## src/rtl/my_coin_pkg.sv

```systemverilog
// Shared definitions for the coin acceptor.
// Holds the coin code enumeration and the default parameter values used by
// my_coin_fsm and coin_value_decode.
package my_coin_pkg;

  typedef enum logic [1:0] {
    COIN_NONE     = 2'b00,
    COIN_CIRCLE   = 2'b01,
    COIN_TRIANGLE = 2'b10,
    COIN_PENTAGON = 2'b11
  } coin_e;

  localparam int CIRCLE_VAL_DEF   = 1;
  localparam int TRIANGLE_VAL_DEF = 3;
  localparam int PENTAGON_VAL_DEF = 5;
  localparam int GAME_COST_DEF    = 4;
  localparam int CREDIT_W_DEF     = 4;

endpackage

```

## src/rtl/my_coin_fsm_decode.sv

```systemverilog
// coin_value_decode: combinational coin code to credit value mapping.
// Ports:
//   coin_value    [1:0]        coin code (00 none, 01 circle, 10 triangle, 11 pentagon)
//   coin_inserted              qualifies coin_value for this cycle
//   coin_val      [VAL_W-1:0]  credit value of the coin, 0 when no coin
module coin_value_decode
  import my_coin_pkg::*;
#(
  parameter int CIRCLE_VAL   = CIRCLE_VAL_DEF,
  parameter int TRIANGLE_VAL = TRIANGLE_VAL_DEF,
  parameter int PENTAGON_VAL = PENTAGON_VAL_DEF,
  parameter int VAL_W        = CREDIT_W_DEF + 1
) (
  input  logic [1:0]       coin_value,
  input  logic             coin_inserted,
  output logic [VAL_W-1:0] coin_val
);

  always_comb begin
    coin_val = '0;
    if (coin_inserted) begin
      case (coin_e'(coin_value))
        COIN_CIRCLE:   coin_val = VAL_W'(CIRCLE_VAL);
        COIN_TRIANGLE: coin_val = VAL_W'(TRIANGLE_VAL);
        COIN_PENTAGON: coin_val = VAL_W'(PENTAGON_VAL);
        default:       coin_val = '0;  // code 00 with a coin strobe is ignored
      endcase
    end
  end

endmodule

```

## src/rtl/my_coin_fsm.sv

```systemverilog
// my_coin_fsm: coin acceptor front end for the Zorgian Mastermind game.
// Accumulates coin values into a saturating credit register and pulses Drop
// for one cycle per game bought (GAME_COST credits each). No change is given;
// leftover credit carries over.
// Ports:
//   clock                       rising-edge clock
//   reset_n                     synchronous active-low reset
//   CoinValue    [1:0]          coin code
//   CoinInserted                one coin per cycle sampled high
//   Drop                        registered, one cycle high per game
//   Credit       [CREDIT_W-1:0] credit register (only with COIN_FSM_DEBUG_EN)
// Build option: define COIN_FSM_DEBUG_EN to expose Credit and enable the
// credit/Drop consistency assertions.
module my_coin_fsm
  import my_coin_pkg::*;
#(
  parameter int CIRCLE_VAL   = CIRCLE_VAL_DEF,
  parameter int TRIANGLE_VAL = TRIANGLE_VAL_DEF,
  parameter int PENTAGON_VAL = PENTAGON_VAL_DEF,
  parameter int GAME_COST    = GAME_COST_DEF,
  parameter int CREDIT_W     = CREDIT_W_DEF
) (
  input  logic                clock,
  input  logic                reset_n,
  input  logic [1:0]          CoinValue,
  input  logic                CoinInserted,
`ifdef COIN_FSM_DEBUG_EN
  output logic [CREDIT_W-1:0] Credit,
`endif
  output logic                Drop
);

  // One extra bit so credit + coin can never overflow.
  localparam int SUM_W = CREDIT_W + 1;
  localparam logic [SUM_W-1:0] CREDIT_MAX = SUM_W'((1 << CREDIT_W) - 1);
  localparam logic [SUM_W-1:0] COST       = SUM_W'(GAME_COST);

  logic [CREDIT_W-1:0] credit;
  logic [CREDIT_W-1:0] credit_next;
  logic                drop_next;
  logic [SUM_W-1:0]    coin_val;
  logic [SUM_W-1:0]    sum;

  function automatic logic [CREDIT_W-1:0] sat_credit(input logic [SUM_W-1:0] v);
    logic [SUM_W-1:0] c;
    c = (v > CREDIT_MAX) ? CREDIT_MAX : v;
    return c[CREDIT_W-1:0];
  endfunction

  coin_value_decode #(
    .CIRCLE_VAL   (CIRCLE_VAL),
    .TRIANGLE_VAL (TRIANGLE_VAL),
    .PENTAGON_VAL (PENTAGON_VAL),
    .VAL_W        (SUM_W)
  ) u_decode (
    .coin_value    (CoinValue),
    .coin_inserted (CoinInserted),
    .coin_val      (coin_val)
  );

  // A coin arriving while a game is still owed is folded into the same
  // update as the deduction, so nothing is lost.
  always_comb begin
    sum         = {1'b0, credit} + coin_val;
    drop_next   = 1'b0;
    credit_next = sat_credit(sum);
    if (sum >= COST) begin
      drop_next   = 1'b1;
      credit_next = sat_credit(sum - COST);
    end
  end

  always_ff @(posedge clock) begin
    if (!reset_n) begin
      credit <= '0;
      Drop   <= 1'b0;
    end else begin
      credit <= credit_next;
      Drop   <= drop_next;
    end
  end

`ifdef COIN_FSM_DEBUG_EN
  assign Credit = credit;

  a_credit_range: assert property (@(posedge clock) {1'b0, credit} <= CREDIT_MAX);
  a_drop_legal:   assert property (@(posedge clock) disable iff (!reset_n)
                                   Drop |-> ($past(sum) >= COST));
`endif

endmodule

```

## config.mk

```make
export PLATFORM = asap7
export DESIGN_NAME = my_coin_fsm
export DESIGN_NICKNAME = d
export VERILOG_FILES = /design/src/rtl/my_coin_pkg.sv /design/src/rtl/my_coin_fsm_decode.sv /design/src/rtl/my_coin_fsm.sv
export SDC_FILE = /design/constraint.sdc
export NUM_CORES = 1
export LEC_CHECK = 0
export BUFFER_PORTS_ARGS = -buffer_cell BUFx2_ASAP7_75t_R
export CAP_MARGIN = 0
export CORE_AREA = 1 1 5.1 5.3
export CORNER = BC
export CTS_BUF_LIST = BUFx8_ASAP7_75t_R
export CTS_CLUSTER_SIZE = 10
export DETAILED_ROUTE_END_ITERATION = 7
export DIE_AREA = 0 0 6.1 6.3
export GPL_ROUTABILITY_DRIVEN = 0
export HOLD_SLACK_MARGIN = 12.0
export PLACE_DENSITY = 0.59
export SYNTH_ARGS = -nofsm -noshare
export SYNTH_HDL_FRONTEND = slang
export SYNTH_SLANG_ARGS = --single-unit
```

## constraint.sdc

```tcl
# times in ps, capacitances in fF
create_clock -name clock -period 477 [get_ports clock]
set_clock_uncertainty 5 [all_clocks]
set_input_delay 0 -clock clock [delete_from_list [all_inputs] [get_ports clock]]
set_output_delay 0 -clock clock [all_outputs]
set_load 5 [all_outputs]
```

# Word-level counts from Yosys, hierarchy flattened
# Cells that the tools add are included.
[word_totals]
rom_bits = 0
ramBits = 0
register_bits = 5
latch_bits = 0
n_memories = 0
[op_classes]
reduce_logical = 0
eq_ne = 3
muxes = 6
n_addsub = 2
n_lt_le_gt_ge = 3
n_bitwise = 0
div = 0
shift = 0
mul = 0
[ops]
columns = ["operator", "n"]
rows = [
  ["$mux W4", 3],
  ["$gt A5 B4 Y1 const B", 2],
  ["$pmux W3 S3", 1],
  ["$add A4 B5 Y5", 1],
  ["$ge A5 B3 Y1 const B", 1],
  ["$mux W5", 1],
  ["$sub A5 B3 Y5 const B", 1],
  ["$eq A2 B2 Y1 const B", 2],
  ["$eq A2 B1 Y1 const B", 1],
  ["$mux W1", 1],
]

# Longest topological paths before layout
# Gate-level depths: netlist (run 1).
[depth]
ltp_word = 8
mapped_depth = 9

# Cells and area by module
# A second synthesis (run 1) with hierarchy kept.
[hier_totals]
hier_cells = 55
hier_area_um2 = 6.401
[modules_own_cells]
columns = ["module", "area_each_um2", "instances", "seq_area_each_um2", "cells_per_inst"]
rows = [
  ["my_coin_fsm", 5.861, 1, 1.458, 48],
  ["coin_value_decode", 0.539, 1, 0.000, 7],
]

# Worst setup path before layout (run 1)
# Ideal clock, no wire load.
[synth_path]
path_type = "register to register"
startpoint = "register credit[0]"
endpoint = "register credit[3]"
path_stages_with_launch = 10
setup_time_ps = 15.4
arrival_time_ps = 185.1
setup_slack_ps = 271.5
n_path_buf = 0
path_cell_list = "DFFHQNx1 > INVx1 > AND3x1 > INVx1 > FAx1 > XOR2x2 > XNOR2x2 > INVx1 > OR3x1 > NAND2x1"
[synth_between]
elab_chain_cells = 5
word_cells_on_any_way = 8
[synth_lines]
columns = ["item", "line", "text"]
rows = [
  ["start, declared", "my_coin_fsm.sv:38", "logic [CREDIT_W-1:0] credit;"],
  ["start signal, assigned", "my_coin_fsm.sv:78", "credit <= credit_next;"],
  ["$add A4 B5 Y5 (*)", "my_coin_fsm.sv:64", "sum = {1'b0, credit} + coin_val;"],
  ["$sub A5 B3 Y5", "my_coin_fsm.sv:69", "credit_next = sat_credit(sum - COST);"],
  ["$gt A5 B4 Y1", "my_coin_fsm.sv:46", "c = (v > CREDIT_MAX) ? CREDIT_MAX : v;"],
  ["$mux W4", "my_coin_fsm.sv:46", ""],
  ["$mux W4 (*)", "my_coin_fsm.sv:67", "if (sum >= COST) begin"],
]
# Every way passes the cells marked *; elsewhere a longest branch is shown, timed or not.
# A chain may end at the register's enable or synchronous reset.

# Worst setup path after layout (run 1)
[layout_path]
startpoint = "register credit[0]"
endpoint = "register Drop"
[layout_between]
elab_chain_cells = 3
[layout_lines]
columns = ["item", "line", "text"]
rows = [
  ["$add A4 B5 Y5", "my_coin_fsm.sv:64", ""],
  ["$ge A5 B3 Y1", "my_coin_fsm.sv:67", ""],
  ["$mux W1", "my_coin_fsm.sv:67", ""],
  ["end signal, assigned", "my_coin_fsm.sv:79", "Drop <= drop_next;"],
  ["end, declared", "my_coin_fsm.sv:30", "output logic Drop"],
]
# Every way passes these cells.

==> flow_metrics.tcl, run 1 <==
set metrics [dict create \
    gr-total-overflow 0 \
    dp_hpwl_um 57.1 \
    yosysWarnings 1 \
    diodes 0 \
    finalNonFillerCells 88 \
    io_buffers 5 \
    synth.avg_cell_area_um2 0.116 \
    syn_nets 48 \
    cts_tree "done" \
    min_from "CoinInserted" \
    clockBufferDepth 2 \
    powerDensity_nw_per_um2 8810 \
    clk_pin_slew_ps 7 \
    ys_top_cells_by_area "DFFHQNx1 30%, INVx1 8.1%, NAND2x1 7.2%, OA22x2 6.0%, OR3x1 5.4%" \
    cts-resized-gates 0 \
    drv_slew 0 \
    cts_inserted_buffers 3 \
    yosysSeqAreaShare_pct 29.9 \
    area_growth_pct 47.5 \
    r2r_cells 9 \
    grt.total_usage_pct 3.33 \
    rrSetupSlack_ps 263 \
    ir_drop_v 0.00158 \
    cp.arrival_ps 236 \
    final_area_um2 7.20 \
    end_kind "register" \
    cp_slowest_cell "DFFHQNx1" \
    setup_tns_ps 0 \
    holdPathStages 5 \
    setup_viol 0 \
    start_util_pct 29.8 \
    min_to "credit[2]" \
    setup_ws_ps 263 \
    worstPathRequired_ps 498 \
    clk_latency_ps 31 \
    drt-total-wl_um 86 \
    fin_nets 65 \
    io_pins 6 \
    crit_chain "INVx1 > AND3x1 > INVx1 > FAx1 > XOR2x2 > XNOR2x2 > OR2x2 > OA21x2 > BUFx2" \
    clock_sinks 5 \
    fmax_mhz 4660 \
    synth-seq-cells 5 \
    grt_max_degree 7 \
    syn_inst 42 \
    post-route-period-util_pct 45.0 \
    crit_path_max_fanout 6 \
    cpPeakStageDelay_ps 33 \
    grt_pass1_vias 400 \
    vias 405 \
    status "complete, no violations" \
    first_pass_iters 2 \
    finalHoldViolations 0 \
    grt_pass1_wl_um 151 \
    total_power_mw 0.0635 \
    r2r-end "Drop" \
    layout_common_cells "12 x BUFx2, 10 x INVx1, 5 x DFFHQNx1, 4 x NAND2x1" \
    postCtsSetupBuffers 0 \
    wl_per_cell_um 0.977 \
    maxCapViolations 0 \
    ant_nets 0 \
    cts_max_level 1 \
    p_leak_nw 4.26 \
    drive_gt1_share_pct 44.8 \
    dpl.cell_count 77 \
    period_needed_ps 214 \
    final_common_cell "BUFx2" \
    syn_area_um2 4.88 \
    cp_common_cell "INVx1" \
    row_count 15 \
    cp-start-kind "register" \
    root_buffer "BUFx8" \
    drc_errors 0 \
    die-area_um2 38.4 \
    hold_path.class "in2reg" \
    synth_cell_type_count 20 \
    rsz0062_at_grt "false" \
    synth.top_cell.area_share_pct 29.9 \
    r2r_start "credit[0]" \
    critical_path_class "reg2reg" \
    die-width_um 6.10 \
    drt_iter0_markers 12 \
    max_slew_margin_pct 83.7 \
    dpl-instance-area_um2 6.12 \
    worst_pin_slew_ps 52.1 \
    dp_slack_ps 265 \
    synth.largest_area_cell "DFFHQNx1" \
    dieHeight_um 6.30 \
    avgViaCountPerCell 4.60 \
    coreArea_um2 16.4 \
]
synth_stat cells:
cell type  instances
OR2x2              2
XOR2x2             1
XNOR2x2            1
AO21x1             2
AND2x2             1
AO32x1             1
AO33x2             1
OR3x1              3
INVx2              1
NOR2x1             2
OA22x2             2
INVx1              9
FAx1               1
OA211x2            1
DFFHQNx1           5
NAND2x1            4
AND4x1             1
AND3x1             2
AOI211x1           1
OA21x2             1
per-layer routing:
| layer | up-vias | share of wire (%) | track usage (%) | routed length, um |
|---|---|---|---|---|
| M6 | 0 | 0 | 0 | 0 |
| M5 | 0 | 4.7 | 2.83 | 4 |
| M4 | 6 | 12 | 1.83 | 10 |
| M3 | 17 | 42 | 5.21 | 36 |
| M7 | - | 0 | 0 | 0 |
| M2 | 212 | 41 | 6.86 | 35 |
| M1 | 170 | - | - | - |
cells by family after synthesis:
kind of cell               synth area share [%]
AOI/OAI and AO/OA                          23.0
xor gates and xnor gates                   6.57
adders and majority gates                  4.18
buffers and inverters                      9.25
DFF                                        29.9
and+or+nand+nor                            27.2
through the flow:
step / util, % / hold WS [ps]
5_1_grt: 43.9 / 15.2
3_5_place_dp: 37.3 / 12.8
6_report: 43.9 / 13.6
4_1_cts: 43.9 / 12.4
3_3_place_gp: 37.3 / 12.9
2_1_floorplan: - / -4.77
repair_timing:
action	in CTS	in global routing
hold buffers	7	0
setup endpoints to repair	0	0
hold endpoints to repair	5	0
where the power goes:
part	leakage [nW]	switching, mW	internal, mW
Clock	0.473	0.00772	0.0287
Sequential	0.816	0.000687	0.0172
Combinational	2.97	0.00434	0.00477
flip-flops by register name, summed over array words and instances (netlist names):
name    count
Drop        1
credit      4
layout make-up:
cell class / count / area [um^2]
fillers: 102 / 9.20
repair buffers: 12 / 0.875
well taps: 30 / 0.875
multi-input cells: 27 / 2.97
clock inverters: 1 / 0.0437
clock buffers: 3 / 0.525
flip-flops and latches: 5 / 1.46
inverters: 10 / 0.452
how the worst max path moves through the flow:
stage | start | endpoint | slack (ps) | cells past startpoint
finish | credit[0] | Drop | 263 | 9
detailed placement | credit[0] | credit[3] | 265 | 9
CTS | credit[0] | Drop | 262 | 9
global placement | credit[0] | credit[3] | 264 | 9
global route | credit[0] | Drop | 257 | 9
floorplan | credit[0] | credit[3] | 272 | 9
worst max-delay path, delay by kind of cell (launching register included):
family                   cells  cell delay, ps
XOR/XNOR                     2              60
AND/OR/NAND/NOR              2              39
buffers and inverters        3              37
flip-flops                   1              33
adder cells (fa/ha/maj)      1              19
AO/OA/AOI/OAI                1              16
(Power assumes the default switching activity.)
==> run 2, diff against run 1 <==
PLACE_DENSITY = 0.61   (was 0.59)
clock period = 190 ps   (was 477 ps; I/O delays follow)
==> flow_metrics.tcl, run 2 (same netlist as run 1, synthesis figures left out) <==
set metrics [dict create \
    clk_pin_slew_ps 7 \
    drc_errors 0 \
    r2r_cells 9 \
    die-area_um2 38.4 \
    crit_chain "INVx2 > AND3x1 > INVx2 > FAx1 > XOR2x2 > XNOR2x2 > INVx2 > OR3x1 > NAND2x1" \
    die-width_um 6.10 \
    cpPeakStageDelay_ps 36 \
    grt_pass1_vias 373 \
    violations "negative setup slack" \
    fmax_mhz 5180 \
    start_util_pct 29.8 \
    cp_common_cell "INVx2" \
    powerDensity_nw_per_um2 21600 \
    drv_slew 0 \
    setup_ws_ps -3.17 \
    crit_path_max_fanout 6 \
    setup_viol 3 \
    area_growth_pct 51.9 \
    post-route-period-util_pct 102 \
    final_area_um2 7.42 \
    end_kind "register" \
    finalHoldViolations 0 \
    rrSetupSlack_ps -3 \
    min_from "CoinValue[0]" \
    cts-resized-gates 0 \
    holdPathStages 4 \
    drt_iter0_markers 10 \
    p_leak_nw 4.50 \
    ant_nets 0 \
    clk_latency_ps 31 \
    setup_tns_ps -6.16 \
    vias 407 \
    diodes 0 \
    cpLargestDelayFamily "XOR/XNOR gates" \
    rsz0062_at_grt "true" \
    dp_slack_ps -9.21 \
    min_to "credit[0]" \
    drt-total-wl_um 81 \
    worst_pin_slew_ps 49.2 \
    row_count 15 \
    cp.arrival_ps 209 \
    top_register "credit" \
    finalNonFillerCells 89 \
    top_usage_layer "M2" \
    postCtsSetupBuffers 0 \
    worstPathRequired_ps 206 \
    dpl-instance-area_um2 6.49 \
    avgViaCountPerCell 4.57 \
    drive_gt1_share_pct 50.8 \
    gr-usage-m3_pct 4.80 \
    coreArea_um2 16.4 \
    ir_drop_v 0.00299 \
    dpl.cell_count 80 \
    reg.largest.list "credit x4, Drop x1" \
    final_common_cell "BUFx2" \
    wl_per_cell_um 0.910 \
    cp_slowest_cell "DFFHQNx1" \
    m4_usage_pct 1.95 \
    cts_tree "done" \
    critical_path_class "reg2reg" \
    largest_reg_flops 4 \
    dp_hpwl_um 58.3 \
    path_buf_inv 3 \
    clockBufferDepth 2 \
    cp-start-kind "register" \
    r2r-end "credit[3]" \
    root_buffer "BUFx8" \
    first_pass_iters 2 \
    grt_max_degree 7 \
    post-route-util_pct 45.2 \
    grt_pass1_wl_um 140 \
    cts_max_level 1 \
    grt.total_usage_pct 3.21 \
    r2r_start "credit[0]" \
    clock_sinks 5 \
    layout_common_cells "10 x BUFx2, 7 x INVx1, 5 x DFFHQNx1, 4 x INVx2, 4 x NAND2x1" \
    maxCapViolations 0 \
    fin_nets 66 \
    status "finished with violations" \
    io_pins 6 \
    cp.depth 9 \
    io_buffers 5 \
    gr-total-overflow 0 \
    max_slew_margin_pct 84.6 \
    dieHeight_um 6.30 \
    cts_inserted_buffers 3 \
    m2_usage_pct 6.13 \
    hold_path.class "in2reg" \
    period_needed_ps 193 \
]
-- run 2: cell count changes in the layout (fill, tap and decap cells not counted) --
cell / previous run / this run
BUFx3: 0 / 2
BUFx2: 12 / 10
INVx2: 1 / 4
BUFx6f: 0 / 1
INVx1: 10 / 7
-- run 2: area by class of cell --
cell class | instances | area (um^2)
Clock buffer | 3 | 0.525
Clock inverter | 1 | 0.0437
Fill cell | 95 | 8.98
Inverter | 10 | 0.496
Multi-Input combinational cell | 27 | 2.97
Sequential cell | 5 | 1.46
Tap cell | 30 | 0.875
Timing Repair Buffer | 13 | 1.05
-- run 2: where the power goes --
part | switching, mW | internal [mW]
Sequential | 0.00193 | 0.0432
Clock | 0.0184 | 0.0721
Combinational | 0.0113 | 0.0133
Total | 0.0317 | 0.129
-- run 2: what timing repair did --
item / CTS / global route
pin swaps: 4 / 4
hold endpoints to repair: 5 / 0
hold buffers: 5 / 0
endpoints found under the setup margin: 3 / 4
-- run 2: worst max-delay path by stage --
stage          startpoint         to
5_1_grt         credit[0]  credit[3]
3_3_place_gp    credit[0]  credit[2]
4_1_cts         credit[0]  credit[3]
6_report        credit[0]  credit[3]
2_1_floorplan   credit[0]  credit[2]
3_5_place_dp    credit[0]  credit[2]
-- run 2: per-layer routing --
layer / vias to the layer above / routed length (um)
M1: 172 / -
M2: 212 / 31
M3: 16 / 35
M4: 7 / 9
M5: 0 / 5
M6: 0 / 0
M7: - / 0
-- run 2: metrics by stage --
step | hold WS, ps | power, mW
final | 15.6 | 0.160
after global routing | 16.2 | 0.165
after CTS | 15.7 | 0.161
after detailed placement | 13.0 | 0.0681
after global placement | 13.2 | 0.0682
after floorplan | -4.77 | 0.0598
-- run 2: tightest hold or removal path, cell delays in order --
cell    delay, ps
BUFx2          11
OR2x2          16
AO21x1         14
AO33x2         20
==> run 3, diff against run 2 <==
ABC_AREA = 1   (was not set)
PLACE_DENSITY = 0.67   (was 0.61)
==> flow_metrics.tcl, run 3 <==
set metrics [dict create \
    row_count 15 \
    fmax_mhz 5880 \
    ant_nets 0 \
    net-switching-power_mw 0.0465 \
    grt.total_usage_pct 3.19 \
    clock_sinks 5 \
    coreArea_um2 16.4 \
    post-route-period-util_pct 89.5 \
    dieHeight_um 6.30 \
    grt_pass1_wl_um 155 \
    end_kind "register" \
    grt_max_degree 5 \
    clk_pin_slew_ps 7 \
    avgViaCountPerCell 4.26 \
    largest_reg_flops 4 \
    start_util_pct 35.0 \
    syn_area_um2 5.75 \
    rsz0062_at_grt "false" \
    drv_slew 0 \
    diodes 0 \
    synth_cell_type_count 15 \
    syn_nets 52 \
    cp-start-kind "register" \
    fin_nets 69 \
    io_pins 6 \
    dp_hpwl_um 64.6 \
    hold_path.class "in2reg" \
    synth-xor-area-share_pct 2.79 \
    seq_power_share_pct 27.2 \
    fill_cells 87 \
    synthAdderAreaFrac_pct 3.55 \
    setup_tns_ps 0 \
    crit_path_max_fanout 3 \
    wirelength_m2_um 28 \
    gr-total-overflow 0 \
    ff_latch_area_um2 1.46 \
    maxCapViolations 0 \
    drc_errors 0 \
    wl_m4_um 9 \
    synth_comb_area_leader "simple AND/OR/NAND/NOR gates" \
    dr_wl_m3_um 38 \
    synth.top_cell.area_share_pct 25.4 \
    yosysSeqAreaShare_pct 25.4 \
    post-route-util_pct 49.2 \
    max_slew_margin_pct 89.1 \
    synth.largest_area_cell "DFFHQNx1" \
    io_buffers 5 \
    multiInputGateArea_um2 3.78 \
    powerDensity_nw_per_um2 22400 \
    cp.arrival_ps 186 \
    drive_gt1_share_pct 33.9 \
    clockBufferDepth 2 \
    top_register "credit" \
    synth-seq-cells 5 \
    root_buffer "BUFx8" \
    die-area_um2 38.4 \
    status "complete, no violations" \
    swShare_pct 25.7 \
    layout_common_cells "11 x BUFx2, 9 x INVx1, 7 x NAND2x1, 6 x AOI21x1" \
    ir_drop_v 0.00365 \
    reg.largest.list "credit x4, Drop x1" \
    ys_async_sr_fraction_pct 0 \
    dpl-instance-area_um2 7.07 \
    syn_inst 46 \
    synth.avg_cell_area_um2 0.125 \
    final_area_um2 8.08 \
    clockPowerShare_pct 50.8 \
    cts-resized-gates 0 \
    yosysWarnings 1 \
    synth_most_common_cell "INVx1" \
    worst_pin_slew_ps 34.7 \
    pwr-share-comb_pct 22.0 \
    first_pass_iters 2 \
    cts_inserted_buffers 3 \
    setup_viol 0 \
    critical_path_class "reg2reg" \
    worstPathRequired_ps 206 \
    area_growth_pct 40.6 \
    clk_latency_ps 31 \
    drt_iter0_markers 1 \
    p_leak_nw 4.56 \
    grt_pass1_vias 402 \
    yosys.area_share.simple_pct 37.1 \
    ys.flop_type "DFFHQNx1" \
    whs_ps 11.8 \
    cts_tree "done" \
    period_needed_ps 170 \
    synth_compound_area_share_pct 22.3 \
    die-width_um 6.10 \
    drt-total-wl_um 79 \
    synthTopCellsByCount "8 x INVx1, 7 x NAND2x1, 6 x AOI21x1" \
    ys_top_cells_by_area "DFFHQNx1 25%, AOI21x1 12%, NAND2x1 11%, OAI21x1 10%, NAND3x1 8.4%" \
    vias 392 \
    cts_max_level 1 \
    intPower_mw 0.134 \
    finalHoldViolations 0 \
    wl_per_cell_um 0.859 \
    final_common_cell "BUFx2" \
]
==> run 3: cell types whose count changed after synthesis, moves of 2 or more <==
| cell | delta |
|---|---|
| AO21x1 | -2 |
| OR2x2 | -2 |
| NOR2x1 | +2 |
| OAI21x1 | +5 |
| AOI21x1 | +6 |
| AND3x1 | -2 |
| OR3x1 | -3 |
| OA22x2 | -2 |
| NAND3x1 | +3 |
| NAND2x1 | +3 |
==> run 3: routing by layer <==
metal | vias up | share of wire [%] | track usage [%]
M1 | 172 | - | -
M2 | 204 | 35 | 6.03
M3 | 11 | 48 | 5.70
M4 | 5 | 11 | 2.52
M5 | 0 | 2.5 | 1.63
M6 | 0 | 0 | 0
M7 | - | 0 | 0
==> run 3: power by group through the flow <==
stage	logic [mW]	clock network, mW	registers [mW]
2_1_floorplan	0.0301	0	0.0498
3_3_place_gp	0.0374	0	0.0500
3_5_place_dp	0.0374	0	0.0500
4_1_cts	0.0401	0.0918	0.0492
5_1_grt	0.0419	0.0952	0.0494
6_report	0.0398	0.0919	0.0492
==> run 3: cell type report <==
class	count	area share, %
well taps	30	10.8
multi-input cells	31	46.8
clock buffers	3	6.50
clock inverters	1	0.542
repair buffers	12	11.0
inverters	10	6.32
flip-flops and latches	5	18.1
==> run 3: what timing repair did <==
item | 4_1_cts | 5_1_grt
endpoints found under the hold margin | 5 | 0
hold buffers | 6 | 0
setup buffers | 0 | 0
==> run 3: final timing paths <==
check	from	end	slack, ps	depth (start not counted)
setup / recovery	credit[0]	Drop	20	8
hold / removal	CoinValue[0]	credit[1]	12	6
setup reg to reg	credit[0]	Drop	20	8
hold reg to reg	credit[3]	credit[2]	49	3
==> run 3: worst max-delay path: stages, from the launching register on <==
cell and delay (ps):
DFFHQNx1 42, NOR2x1 14, INVx1 10, FAx1 20
BUFx3 20, OAI21x1 9, NAND2x1 15, NAND2x1 13
NAND2x1 12
==> run 3: per-stage QoR <==
step           power, mW  setup slack [ps]  instances
2_1_floorplan     0.0799              8.24         46
3_3_place_gp      0.0874              18.0         82
3_5_place_dp      0.0874              16.3         82
4_1_cts            0.181              18.9         92
5_1_grt            0.187              12.9         92
6_report           0.181              19.9         92
==> run 3: cell families after synthesis <==
kind of cell | Yosys count
adders and majority gates | 1
DFF | 5
buffers and inverters | 10
xor gates and xnor gates | 1
and+or+nand+nor | 18
AOI/OAI and AO/OA | 11
